<file path="src/rtl/count_monitor.sv">
// Deglitching monitor for a 3-bit asynchronous ripple down counter: synchronises,
// filters ripple transients, checks the decrement sequence and drives a 7-segment display.
module count_monitor #(
    parameter int unsigned SYNC_STAGES = 2,
    parameter int unsigned STABLE_CYC  = 3,
    parameter int unsigned WRAP_W      = 8
) (
    input  logic              clk,
    input  logic              rst,
    input  logic [2:0]        count_in,
    input  logic              clear,
    output logic [2:0]        value,
    output logic [6:0]        seg,
    output logic              step,
    output logic              wrap,
    output logic [WRAP_W-1:0] wrap_cnt,
    output logic              err
);

    typedef enum logic [1:0] {StIdle, StTrack, StFault} state_e;

    localparam logic [3:0] StabMax = 4'(STABLE_CYC - 1);

    state_e                      state_q;
    logic [SYNC_STAGES-1:0][2:0] sync_q;
    logic [SYNC_STAGES-1:0]      vld_q;
    logic [2:0]                  s;
    logic [2:0]                  s_prev_q;
    logic                        s_prev_vld_q;
    logic [3:0]                  stab_q;
    logic [3:0]                  stab_d;
    logic                        s_vld;
    logic                        changed;
    logic                        accept;

    function automatic logic [6:0] seg_of(input logic [2:0] v);
        logic [6:0] r;
        unique case (v)
            3'd0:    r = 7'b0111111;
            3'd1:    r = 7'b0000110;
            3'd2:    r = 7'b1011011;
            3'd3:    r = 7'b1001111;
            3'd4:    r = 7'b1100110;
            3'd5:    r = 7'b1101101;
            3'd6:    r = 7'b1111101;
            default: r = 7'b0000111;
        endcase
        return r;
    endfunction

    assign s     = sync_q[SYNC_STAGES-1];
    assign s_vld = vld_q[SYNC_STAGES-1];

    // Zeros left in the synchroniser by reset must not look like a stable sample,
    // so a valid bit travels alongside and the first valid sample counts as a change.
    always_comb begin
        changed = !s_prev_vld_q || (s != s_prev_q);
        if (!s_vld || changed) begin
            stab_d = 4'd0;
        end else if (stab_q == StabMax) begin
            stab_d = stab_q;
        end else begin
            stab_d = stab_q + 4'd1;
        end
        accept = s_vld && (stab_d == StabMax) && (changed || (stab_q != StabMax));
    end

    always_ff @(posedge clk) begin
        if (rst) begin
            sync_q       <= '0;
            vld_q        <= '0;
            s_prev_q     <= 3'd0;
            s_prev_vld_q <= 1'b0;
            stab_q       <= 4'd0;
            state_q      <= StIdle;
            value        <= 3'd0;
            seg          <= 7'd0;
            step         <= 1'b0;
            wrap         <= 1'b0;
            wrap_cnt     <= '0;
            err          <= 1'b0;
        end else begin
            sync_q       <= {sync_q[SYNC_STAGES-2:0], count_in};
            vld_q        <= {vld_q[SYNC_STAGES-2:0], 1'b1};
            s_prev_q     <= s;
            s_prev_vld_q <= s_vld;
            step         <= 1'b0;
            wrap         <= 1'b0;
            if (clear) begin
                state_q  <= StIdle;
                stab_q   <= 4'd0;
                wrap_cnt <= '0;
                err      <= 1'b0;
            end else begin
                stab_q <= stab_d;
                if (accept) begin
                    unique case (state_q)
                        StIdle: begin
                            value   <= s;
                            seg     <= seg_of(s);
                            state_q <= StTrack;
                        end
                        StTrack: begin
                            if (s == value) begin
                                // Same count re-accepted: nothing to do.
                            end else if (s == value - 3'd1) begin
                                value <= s;
                                seg   <= seg_of(s);
                                step  <= 1'b1;
                                if (value == 3'd0) begin
                                    wrap <= 1'b1;
                                    if (wrap_cnt != '1) begin
                                        wrap_cnt <= wrap_cnt + WRAP_W'(1);
                                    end
                                end
                            end else begin
                                value   <= s;
                                seg     <= seg_of(s);
                                err     <= 1'b1;
                                state_q <= StFault;
                            end
                        end
                        default: begin
                            value <= s;
                            seg   <= seg_of(s);
                        end
                    endcase
                end
            end
        end
    end

endmodule

</file>
<file path="config.mk">
export PLATFORM = ihp-sg13g2
export DESIGN_NAME = count_monitor
export DESIGN_NICKNAME = d
export VERILOG_FILES = /design/src/rtl/count_monitor.sv
export SDC_FILE = /design/constraint.sdc
export NUM_CORES = 1
export LEC_CHECK = 0
export BUFFER_PORTS_ARGS = -buffer_cell sg13g2_buf_2
export CAP_MARGIN = 10
export CORE_MARGIN = 20
export CORE_UTILIZATION = 55
export DETAILED_ROUTE_END_ITERATION = 8
export GPL_TIMING_DRIVEN = 0
export HOLD_SLACK_MARGIN = 0.08
export PLACE_DENSITY = 0.79
export SYNTH_ARGS = -nofsm -noshare
export SYNTH_HDL_FRONTEND = slang
export SYNTH_SLANG_ARGS = --single-unit
</file>
<file path="constraint.sdc">
create_clock -name clk -period 1.7 [get_ports clk]
set_input_delay 0.085 -clock clk [delete_from_list [all_inputs] [get_ports clk]]
set_output_delay 0.085 -clock clk [all_outputs]
set_load 0.01 [all_outputs]
</file>
==> summary.md, run 1 <==
| Metric | Value |
|---|---|
| Outcome | complete, no violations |
| Clock power share | 23.4% |
| Fin Setup TNS | 0 ns |
| Post-synthesis sequential area ratio | ~55% |
| Max stage delay on crit path | roughly 0.23 ns |
| Synthesized area per cell | ~18 um2 |
| Number of nets in the layout | 292 |
| Top cells by count, synth | dfrbpq_1, nor2_1, nor2b_1 |
| Gr ovfl total | 0 |
| First DRT Iteration DRCs | 78 |
| PortBufs | 26 |
| Crit path kind | register to register |
| Routed wl Metal3 | around 2.3 mm |
| Synth Register Bits | 39 |
| Largest net degree at the start of global routing | 9 |
| Routed WL per cell | approximately 19 um |
| Total global routing track utilization | 5.75% |
| Worst hold path type | input port to register |
| Compound-Gate Fraction of Synth Area | 6.04% |
| DRC | 0 |
| Initial antenna violation count | 0 |
| WL Metal4 | approximately 30 um |
| Root Driver | buf_4 |
| 1st-pass router iterations | 4 |
| H-tree depth | 3 |
| TritonCTS clock tree | built |
| DR vias | about 1,500 |
| Clk sinks | 39 |
| Placed cell areas | between 0.004 and 0.005 mm2 |
| CP Launch Type | register |
| Synthesized area | roughly 0.0035 mm2 |
| Area Growth Syn to Fin | 23.3% |
| Part of the power in registers | about 73% |
| Worst Path Max Fanout | 8 |
| Tapcells | 0 |
| NetSw | between 0.2 and 0.25 mW |
| Metal2 wire length | 3.17 mm |
| Final setup margin | 0.110 ns |
| Yosys warns | 1 |
| Count leader, synth | dfrbpq_1 |
| Dominant cells by area after synthesis | dfrbpq_1, nor2b_1, mux2_1, nor2_1, a21oi_1 |
| Hold Vio Cnt, Final | 0 |
| I/O pin count | 27 |
| Lkg Pwr | between 100 and 150 nW |
| Clock transition at path regs | 0.04 ns |
| Critical path buffers and inverters | 5 |
| Vias per cell | ~5.2 |
| Max Slew Vio Count | 0 |
| Post-route ant nets | 0 |
| Place WS | roughly 0.036 ns |
| Netlist cell types | 28 |
| First-pass GRT wire length | between 8 and 9 mm |
| Crit-path cells | buf_16 -> buf_2 -> inv_1 -> or4_1 -> and3_1 -> buf_1 -> buf_1 -> nor4_1 -> mux2_1 |
| Sw Share | 14.3% |
| Maximum VDD drop | around 3400 uV |
| PwrDens | roughly 400 mW/mm2 |
| Non-filler cells, final | between 200 and 300 |
| Max_slew headroom | 84.5% |
| CP arrival | between 1.5 and 2 ns |
| Die width | approximately 120 um |
| FILL cells | 298 |
| Synth Flop Type | dfrbpq_1 |
| Slowest cell on the critical path | nor4_1 |
| DIE HEIGHT | between 100 and 150 um |
| Max cap viols | 0 |
| Clock Skew | 0.00676 ns |
| RSZ-0062 raised after global routing | no |
| Crit share post-route | 93.5% |
| Synth top area share | a little under three fifths |
| Design Area, Final | between 0.004 and 0.005 mm2 |
| Max Root-Sink Buffers | 2 |
| XOR/XNOR share of the synthesized area | 4.20% |
| Worst EP required | around 1.8 ns |
| Pint | between 1 and 1.5 mW |
| Post-synthesis mux area share | 3.68% |
| Dpl cells | roughly 270 |
| Worst-margin pin slew | 0.388 ns |
| CTS buffer count | 9 |
| Hpwl dp | 4.22 mm |
| Fin crit period | around 1.6 ns |
| Main combinational cell family by area after synthesis | simple AND/OR/NAND/NOR gates |
| Gate power share | ~3.7% |
| Vias in the first global route | between 1,000 and 1,500 |
| Max-fanout violation count | 0 |
| Top cell by count, worst path | buf_1 |
| Antenna cells | 0 |
| # setup viols final | 0 |
| Synth area leader | dfrbpq_1 |
| Initial Util | approximately 58% |
| Core Area | between 0.005 and 0.006 mm2 |
| Crit. End Element | register |
| Worst-skew pair later-pin latency | ~0.22 ns |
| Post-Syn Instances | between 150 and 200 |
| Share of layout cells above drive strength 1 | between 10% and 20% |
| Die area | about 0.014 mm2 |
| Simple-gate share of the synthesized area | 25.1% |
| Total power | around 1.7 mW |
| F_max | around 630 MHz |
| Routed WL | 5.51 mm |
| Routability cong. | roughly 0.5 |
| Num rows | 20 |
| Cell family with the largest share of critical-path delay | buffers and inverters |
==> path summary, 6_finish.rpt <==
path,from,to,slack (ns),cells after the start
max,s[0]$_SDFF_PP0_,wrap_cnt[6]$_SDFFE_PP0P_,0.11,9
min reg2reg,sync_q[0]$_SDFF_PP0_,s[0]$_SDFF_PP0_,0.26,1
max reg2reg,s[0]$_SDFF_PP0_,wrap_cnt[6]$_SDFFE_PP0P_,0.11,9
min,clear,stab_q[0]$_SDFF_PP0_,0.19,4
==> metrics by stage <==
| step | hold slack, ns | utilization, % |
|---|---|---|
| 6_report | 0.194 | 71.5 |
| 5_1_grt | 0.222 | 71.5 |
| 4_1_cts | 0.202 | 71.1 |
| 3_5_place_dp | 0.242 | 67.7 |
| 3_3_place_gp | 0.238 | 66.6 |
| 2_1_floorplan | 0.144 | - |
==> repair_timing <==
action,4_1_cts,5_1_grt
setup buffers,0,3
hold endpoints to repair,5,0
resized for setup,0,1
hold buffers,4,0
setup endpoints to repair,0,16
==> cell usage in the layout (no fill, tap or decap), types with 6 or more instances in the layout <==
cell      netlist  routed
inv_1          12      13
tiehi           1      39
nand2_1        13      13
nor2b_1        15      15
a21oi_1        13      13
mux2_1          7       7
nand3_1         6       6
and2_1          7       7
buf_4           1      10
nor2_1         17      17
dfrbpq_1       39      39
o21ai_1         7       7
buf_1           6      16
buf_2           2      30
nand2b_1       11      11
nor4_1          7       7
==> layout make-up <==
type                       count  area [um2]  area share [%]
inverter                      12        65.3            1.53
multi-input combinational    133        1350            31.7
clock inverter                 1        5.44           0.128
timing repair buffer          42         392            9.21
buffer                        10         122            2.86
tie                           39         283            6.65
sequential                    39        1910            44.9
clock buffer                   9         131            3.07
==> kinds of logic (layout without fill, tap and decap cells) <==
group           Yosys count  in the layout
flops                    39             39
other cells               1             39
simple gates             94             94
xor+xnor                 10             10
mux                       7              7
compound gates           22             22
buf+inv                  22             74
==> routing by layer <==
| layer | global-route usage [%] | share of wire [%] |
|---|---|---|
| Metal2 | 15.2 | 58 |
| Metal3 | 8.64 | 42 |
| Metal4 | 0 | 0.54 |
| Metal5 | 0 | 0 |
==> worst min-delay path, delay by kind of cell <==
kind	cells	cell delay (ns)
simple gates	3	0.24
buf+inv	1	0.06
==> power by group through the flow <==
stage	clock, mW	sequential [mW]	combinational [mW]
2_1_floorplan	0	1.27	0.0409
3_3_place_gp	0	1.27	0.0511
3_5_place_dp	0	1.27	0.0555
4_1_cts	0.413	1.25	0.0609
5_1_grt	0.448	1.25	0.0715
6_report	0.403	1.25	0.0637
==> flip-flops by register name (all words and copies together) (netlist names) <==
register and cells:
s_prev_q 3, wrap_cnt 8, err 1, wrap 1, vld_q 2, sync_q 3, seg 7, s 3
s_prev_vld_q 1, state_q 2, stab_q 4, step 1, value 3
Note: power is estimated with default switching activity, not from simulation.
==> run 2: changes to the inputs <==
--- a/config.mk
+++ b/config.mk
@@ -5,7 +5,7 @@
 export SDC_FILE = /design/constraint.sdc
 export NUM_CORES = 1
 export LEC_CHECK = 0
-export BUFFER_PORTS_ARGS = -buffer_cell sg13g2_buf_2
+export BUFFER_PORTS_ARGS = -buffer_cell sg13g2_buf_1
 export CAP_MARGIN = 10
 export CORE_MARGIN = 20
 export CORE_UTILIZATION = 55
==> run 2 against run 1 <==
Compared with the run above: power fell by 0.88%; setup slack improved by 0.0020 ns; clock skew fell by 0.0035 ns; non-clock buffer count is 3 lower; sequential share of layout area grew 0.64 points; combinational power shrank 3%; die area stayed put; critical path depth unchanged; cell area fell by 1.4%; sequential cell count did not move; cell count down 1.1%; critical path type unchanged; highest routed layer unchanged.
==> summary.md, run 2 (synthesis gave the netlist of run 1 again) <==
| Metric | Value |
|---|---|
| FILL cells | 304 (+2.0%) |
| Total global routing track utilization | 5.92% (+0.18 points) |
| Crit-path cells | buf_16 -> buf_2 -> inv_1 -> or4_1 -> and3_1 -> buf_1 -> buf_1 -> nor4_1 -> mux2_1 |
| Tapcells | 0 (unchanged) |
| Sw Share | 13.7% (-0.68 points) |
| Fin crit period | 1.59 ns (-0.00197 ns) |
| Largest register FFs | 8 (unchanged) |
| # setup viols final | 0 (unchanged) |
| F_max | 630 MHz (+0.12%) |
| Hold Path Cell Cnt | 4 (unchanged) |
| Most frequent cells in the layout | buf_1, dfrbpq_1, tiehi, nor2_1, nor2b_1 |
| I/O pin count | 27 (unchanged) |
| CP arrival | 1.69 ns (about the same) |
| DR vias | 1,498 (+1.4%) |
| Share of layout cells above drive strength 1 | 5.67% (-9.1 points) |
| Crit path kind | register to register |
| PwrDens | 406 mW/mm2 (+0.54%) |
| Max cap viols | 0 (unchanged) |
| H-tree depth | 3 (unchanged) |
| Clock power share | 22.8% (-0.6 points) |
| Post-route ant nets | 0 (unchanged) |
| NetSw | 0.233 mW (-5.6%) |
| Number of nets in the layout | 289 (-1.0%) |
| Post-CTS setup buffers | 0 (unchanged) |
| Lkg Pwr | 125 nW (+0.83%) |
| PortBufs | 26 (unchanged) |
| Slowest cell on the critical path | dfrbpq_1 |
| Part of the power in registers | 73.6% (+0.7 points) |
| Largest net degree at the start of global routing | 9 (unchanged) |
| First DRT Iteration DRCs | 70 (-10%) |
| Die width | 119 um (unchanged) |
| Initial Util | 58.0% (unchanged) |
| DRC | 0 (unchanged) |
| Maximum VDD drop | 3450 uV (+0.87%) |
| Clock transition at path regs | 0.04 ns (about the same) |
| RSZ-0062 raised after global routing | no |
| Initial antenna violation count | 0 (unchanged) |
| Crit. End Element | register |
| Worst hold path type | input port to register |
| WHS | 0.233 ns (+0.0387 ns) |
| Max stage delay on crit path | 0.22 ns (about the same) |
| Number of cells on the worst reg-to-reg path | 9 (unchanged) |
| CP Launch Type | register |
| Worst-skew pair later-pin latency | 0.22 ns (about the same) |
| Area Growth Syn to Fin | 21.5% |
| Clock Skew | 0.00330 ns (-0.00346 ns) |
| 1st-pass router iterations | 4 (unchanged) |
| Critical path buffers and inverters | 5 (unchanged) |
| R2R Setup Slk | 0.11 ns (about the same) |
| Max_slew headroom | 83.2% (-1.3 points) |
| Max-fanout violation count | 0 (unchanged) |
| Core Area | 0.00595 mm2 (unchanged) |
| Routability cong. | 0.503 (+1.1%) |
| RR Endpoint | wrap_cnt[4]$_SDFFE_PP0P_ |
| Reg with most FFs | wrap_cnt |
| TritonCTS clock tree | built |
| Hold Startpoint | clear |
| Commonest non-fill, non-tap cell in the layout | buf_1 |
| Cell family with the largest share of critical-path delay | buffers and inverters |
| Die area | 0.0142 mm2 (unchanged) |
| Routed WL | 5.56 mm (+0.89%) |
| Reg2reg start | s[0]$_SDFF_PP0_ |
| Hold Vio Cnt, Final | 0 (unchanged) |
| Max Root-Sink Buffers | 2 (unchanged) |
| Worst-margin pin slew | 0.421 ns (+0.0329 ns) |
| Worst Path Max Fanout | 8 (unchanged) |
| Outcome | complete, no violations |
| Gr ovfl total | 0 (unchanged) |
| Worst EP required | 1.80 ns (about the same) |
| Pint | 1.47 mW (about the same) |
| CTS buffer count | 9 (unchanged) |
| Hpwl dp | 4.28 mm (+1.2%) |
| Multi-input gate area | 0.00136 mm2 (+0.81%) |
| Max Slew Vio Count | 0 (unchanged) |
| Fin Setup TNS | 0 ns (unchanged) |
| FF/Latch Area | 0.00191 mm2 (unchanged) |
| Vias in the first global route | 1,544 (+5.5%) |
| Antenna cells | 0 (unchanged) |
| Total power | 1.70 mW (-0.88%) |
| DIE HEIGHT | 119 um (unchanged) |
| Routed WL per cell | 19.7 um (+2.0%) |
| Crit share post-route | 93.4% (-0.12 points) |
| Clk sinks | 39 (unchanged) |
| Hold EP | stab_q[0]$_SDFF_PP0_ |
| Root Driver | buf_4 |
| First-pass GRT wire length | 9.24 mm (+3.2%) |
| Largest regs | wrap_cnt x8, seg x7, stab_q x4 |
| Vias per cell | 5.31 (+2.5%) |
| Gate power share | 3.6% (about the same) |
| Num rows | 20 (unchanged) |
| Top cell by count, worst path | buf_1 |
[run 2: cell types whose count changed in the layout (fill, tap and decap cells not counted)]
| cell | before | now |
|---|---|---|
| buf_1 | 16 | 40 |
| buf_2 | 30 | 3 |
| nor4_1 | 7 | 6 |
| nor4_2 | 1 | 2 |
[run 2: routing by layer]
| layer | vias up | wire length (um) | track usage [%] | part of all wire [%] |
|---|---|---|---|---|
| Metal3 | 28 | 2330 | 8.66 | 42 |
| Metal4 | 0 | 114 | 0 | 2.0 |
| Metal5 | - | 0 | 0 | 0 |
| Metal2 | 651 | 3110 | 16.0 | 56 |
| Metal1 | 819 | - | - | - |
[run 2: power groups by stage]
stage / Combinational [mW] / Sequential [mW] / Clock, mW
6_report: 0.0620 / 1.25 / 0.388
5_1_grt: 0.0695 / 1.25 / 0.438
4_1_cts: 0.0597 / 1.25 / 0.403
3_5_place_dp: 0.0539 / 1.27 / 0
3_3_place_gp: 0.0500 / 1.27 / 0
2_1_floorplan: 0.0409 / 1.27 / 0
[run 2: metrics by stage]
step | instance area (um2) | setup WS [ns] | std cells | util (%)
floorplan | 3730 | 0.424 | 233 | -
global route | 4200 | 0.00492 | 282 | 70.5
CTS | 4180 | 0.0279 | 282 | 70.3
detailed placement | 3980 | 0.0551 | 268 | 66.9
finish | 4200 | 0.112 | 282 | 70.5
global placement | 3920 | 0.240 | 259 | 65.8
[run 2: cell type report]
type / count / share of cell area (%)
Tie cell: 39 / 6.74
Buffer: 10 / 2.90
Inverter: 12 / 1.56
Clock buffer: 9 / 3.11
Clock inverter: 1 / 0.130
Multi-Input combinational cell: 133 / 32.4
Sequential cell: 39 / 45.5
Timing Repair Buffer: 39 / 7.65
[run 2: worst register-to-register path, stage by stage (launching register included)]
cell,delay [ns]
dfrbpq_1,0.22
buf_16,0.09
buf_2,0.12
inv_1,0.10
or4_1,0.22
and3_1,0.09
buf_1,0.09
buf_1,0.15
nor4_1,0.21
mux2_1,0.20
[run 2: worst max-delay path by stage]
stage	start	endpoint	cells past startpoint	slack (ns)
after CTS	s[0]$_SDFF_PP0_	wrap_cnt[5]$_SDFFE_PP0P_	9	0.03
after global routing	s[0]$_SDFF_PP0_	wrap_cnt[4]$_SDFFE_PP0P_	9	0.005
after global placement	stab_q[0]$_SDFF_PP0_	wrap_cnt[2]$_SDFFE_PP0P_	6	0.24
after detailed placement	s[0]$_SDFF_PP0_	wrap_cnt[5]$_SDFFE_PP0P_	9	0.06
final	s[0]$_SDFF_PP0_	wrap_cnt[4]$_SDFFE_PP0P_	9	0.11
after floorplan	s[0]$_SDFF_PP0_	wrap_cnt[3]$_SDFFE_PP0P_	7	0.42
[run 2: what timing repair did]
action,4_1_cts,5_1_grt
hold endpoints to repair,4,0
endpoints found under the setup margin,0,13
resized for setup,0,2
hold buffers,4,0
==> run 3: changes to the inputs <==
--- a/config.mk
+++ b/config.mk
@@ -5,6 +5,7 @@
 export SDC_FILE = /design/constraint.sdc
 export NUM_CORES = 1
 export LEC_CHECK = 0
+export ABC_AREA = 1
 export BUFFER_PORTS_ARGS = -buffer_cell sg13g2_buf_1
 export CAP_MARGIN = 10
 export CORE_MARGIN = 20
==> run 3 against run 2 <==
Compared with the run above: via count down 5.3%; setup slack better by 0.072 ns; cell count down 0.71%; combinational power down 19%; sequential share of layout area up 2.5 points; fmax up 4.7%; critical path type unchanged; highest routed layer unchanged.
==> summary.md, run 3 <==
| Metric | Value |
|---|---|
| Vias in the first global route | 1,408 (-8.8%) |
| Critical Path Stages | 11 (+2) |
| Vias per cell | 5.07 (-4.6%) |
| Post-Syn Instances | 201 (+3.1%) |
| DRC | 0 (unchanged) |
| Reg2reg start | s[0]$_SDFF_PP0_ |
| Synth Register Bits | 39 (unchanged) |
| NetSw | 0.227 mW (-2.4%) |
| Hold Vio Cnt, Final | 0 (unchanged) |
| Max-fanout violation count | 0 (unchanged) |
| Max cap viols | 0 (unchanged) |
| Fin Setup TNS | 0 ns (unchanged) |
| Slowest cell on the critical path | dfrbpq_1 |
| Die width | 118 um (-1.4%) |
| Root Driver | buf_4 |
| Count leader, synth | dfrbpq_1 |
| Synthesized area | 0.00331 mm2 (-4.2%) |
| Largest regs | wrap_cnt x8, seg x7, stab_q x4 |
| Die area | 0.0138 mm2 (-2.8%) |
| Tapcells | 0 (unchanged) |
| Hold Path Cell Cnt | 2 (-2) |
| Clk sinks | 39 (unchanged) |
| Final core occ | 71.6% (+1.1 points) |
| Sw Share | 13.4% (-0.24 points) |
| Worst setup path endpoint | seg[3]$_SDFFE_PP0P_ |
| Metal2 wire length | 2.57 mm (-17%) |
| WHS | 0.0915 ns (-0.141 ns) |
| Worst-skew pair later-pin latency | 0.22 ns (about the same) |
| Most frequent cells in the layout | dfrbpq_1, tiehi, buf_1, inv_1, nor2_1 |
| Number of nets in the layout | 287 (-0.69%) |
| Antenna cells | 0 (unchanged) |
| Dominant cells by area after synthesis | dfrbpq_1, a21oi_1, nor2_1, nand2_1, inv_1 |
| Core Area | 0.00555 mm2 (-6.7%) |
| Final setup margin | 0.184 ns (+0.0718 ns) |
| Worst EP required | 1.81 ns (about the same) |
| Non-filler cells, final | 280 (-0.71%) |
| CP arrival | 1.63 ns (-0.06 ns) |
| Placed cell areas | 0.00379 mm2 (-4.9%) |
| Crit-path cells | xnor2_1 -> nand2_1 -> nor2_2 -> nand4_1 -> nor2_2 -> nand2_2 -> buf_1 -> inv_2 -> nand2_1 -> nor2b_1 -> nor2_1 |
| Largest register FFs | 8 (unchanged) |
| Synth top area share | 57.8% (+2.4 points) |
| Part of the power in registers | 74.1% (+0.5 points) |
| Place WS | 0.161 ns (+0.106 ns) |
| PortBufs | 25 (-3.8%) |
| Worst-margin pin slew | 0.326 ns (-0.0953 ns) |
| Synth area leader | dfrbpq_1 |
| Clock power share | 22.9% (about the same) |
| Synthesized area per cell | 16.5 um2 (-7.1%) |
| Routed WL per cell | 17.2 um (-13%) |
| Worst hold path type | input port to register |
| TritonCTS clock tree | built |
| H-tree depth | 3 (unchanged) |
| Initial antenna violation count | 0 (unchanged) |
| Dpl cells | 267 (-0.37%) |
| Fin crit period | 1.52 ns (-0.0718 ns) |
| Crit path from | s[0]$_SDFF_PP0_ |
| Cell family with the largest share of critical-path delay | simple AND/OR/NAND/NOR gates |
| Max Root-Sink Buffers | 2 (unchanged) |
| RR Endpoint | seg[3]$_SDFFE_PP0P_ |
| CTS buffer count | 9 (unchanged) |
| R2R Setup Slk | 0.18 ns (+0.07 ns) |
| Initial Util | 59.6% (+1.6 points) |
| Largest net degree at the start of global routing | 9 (unchanged) |
| Pint | 1.46 mW (-0.42%) |
| Crit path kind | register to register |
| Yosys warns | 1 (unchanged) |
| Netlist cell types | 21 (-25%) |
| Crit share post-route | 89.2% (-4.2 points) |
| F_max | 660 MHz (+4.7%) |
| Critical path buffers and inverters | 2 (-3) |
| WL Metal4 | 76 um (-33%) |
| PwrDens | 426 mW/mm2 (+4.8%) |
| Crit. End Element | register |
| Routed wl Metal3 | 2.16 mm (-7.5%) |
| Max_slew headroom | 87.0% (+3.8 points) |
| Design Area, Final | 0.00398 mm2 (-5.3%) |
| 1st-pass router iterations | 4 (unchanged) |
| Number of cells on the worst reg-to-reg path | 11 (+2) |
| Share of layout cells above drive strength 1 | 6.43% (+0.75 points) |
| Total global routing track utilization | 5.26% (-0.66 points) |
| Routed WL | 4.80 mm (-14%) |
| Hpwl dp | 3.71 mm (-13%) |
| Hold Startpoint | rst |
| DR vias | 1,419 (-5.3%) |
| DIE HEIGHT | 118 um (-1.4%) |
| CP Launch Type | register |
| Reg with most FFs | wrap_cnt |
| Post-route ant nets | 0 (unchanged) |
| Top cells by count, synth | dfrbpq_1, nor2_1, inv_1 |
| Max Slew Vio Count | 0 (unchanged) |
| Clock Skew | 0.00304 ns (-0.000265 ns) |
| Lkg Pwr | 115 nW (-8.4%) |
| Max stage delay on crit path | 0.26 ns (+0.04 ns) |
| First-pass GRT wire length | 8.04 mm (-13%) |
| Total power | 1.69 mW (-0.70%) |
| Routability cong. | 0.498 (-1.0%) |
| Synth Flop Type | dfrbpq_1 |
| RSZ-0062 raised after global routing | no |
| Post-synthesis sequential area ratio | 57.8% (+2.4 points) |
| # setup viols final | 0 (unchanged) |
| Gate power share | 3.0% (-0.6 points) |
| Num rows | 19 (-5.0%) |
| Worst Path Max Fanout | 8 (unchanged) |
| I/O pin count | 27 (unchanged) |
| Outcome | complete, no violations |
| Maximum VDD drop | 4820 uV (+40%) |
| Area Growth Syn to Fin | 20.2% |
| First DRT Iteration DRCs | 62 (-11%) |
| Gr ovfl total | 0 (unchanged) |
| Clock transition at path regs | 0.04 ns (about the same) |
[run 3: cell types whose count changed after synthesis, moves of 3 or more]
cell / change
nor4_1: -7
inv_2: +3
nor2_1: +6
a21oi_1: +7
nor3_1: +8
inv_1: +10
nand2_1: +6
buf_1: -4
o21ai_1: +5
nand2b_1: -8
and2_1: -4
mux2_1: -7
and4_1: -3
[run 3: per-layer routing]
metal   GRT usage (%)  part of all wire (%)  up-vias
Metal5              0                     0        -
Metal4              0                   1.6        0
Metal3           8.32                    45       16
Metal2           13.4                    54      596
Metal1              -                     -      807
[run 3: worst min path at each step]
| stage | to |
|---|---|
| 3_3_place_gp | sync_q[1]$_SDFF_PP0_ |
| 2_1_floorplan | sync_q[0]$_SDFF_PP0_ |
| 5_1_grt | seg[4]$_SDFFE_PP0P_ |
| 4_1_cts | seg[4]$_SDFFE_PP0P_ |
| 3_5_place_dp | sync_q[1]$_SDFF_PP0_ |
| 6_report | seg[4]$_SDFFE_PP0P_ |
[run 3: layout make-up]
class | count | area (um2)
multi-input combinational | 133 | 1210
inverter | 25 | 142
tie | 39 | 283
buffer | 3 | 38.1
clock buffer | 9 | 131
sequential | 39 | 1910
clock inverter | 1 | 5.44
timing repair buffer | 31 | 252
fill | 267 | 1570
[run 3: power by group through the flow]
stage / registers, mW / clock network [mW] / logic, mW
floorplan: 1.27 / 0 / 0.0363
global placement: 1.27 / 0 / 0.0439
detailed placement: 1.27 / 0 / 0.0450
CTS: 1.25 / 0.401 / 0.0491
global route: 1.25 / 0.433 / 0.0576
finish: 1.25 / 0.388 / 0.0503
[run 3: repair_timing]
item,4_1_cts,5_1_grt
hold endpoints to repair,3,0
endpoints found under the setup margin,0,2
setup buffers,0,0
hold buffers,3,0
gates resized for setup,0,1
[run 3: worst register-to-register path, delay by kind of cell, from the launching register on]
kind                   cells  stage delay [ns]
buffers and inverters      2             0.27
flip-flops                 1             0.26
XOR/XNOR                   1             0.12
AND/OR/NAND/NOR            8             0.76
[run 3: kinds of logic after synthesis]
family,after synthesis,synth area share [%]
simple gates,91,23.4
xor+xnor,10,4.39
compound gates,32,8.78
other cells,1,0.219
buf+inv,28,5.43
flops,39,57.8
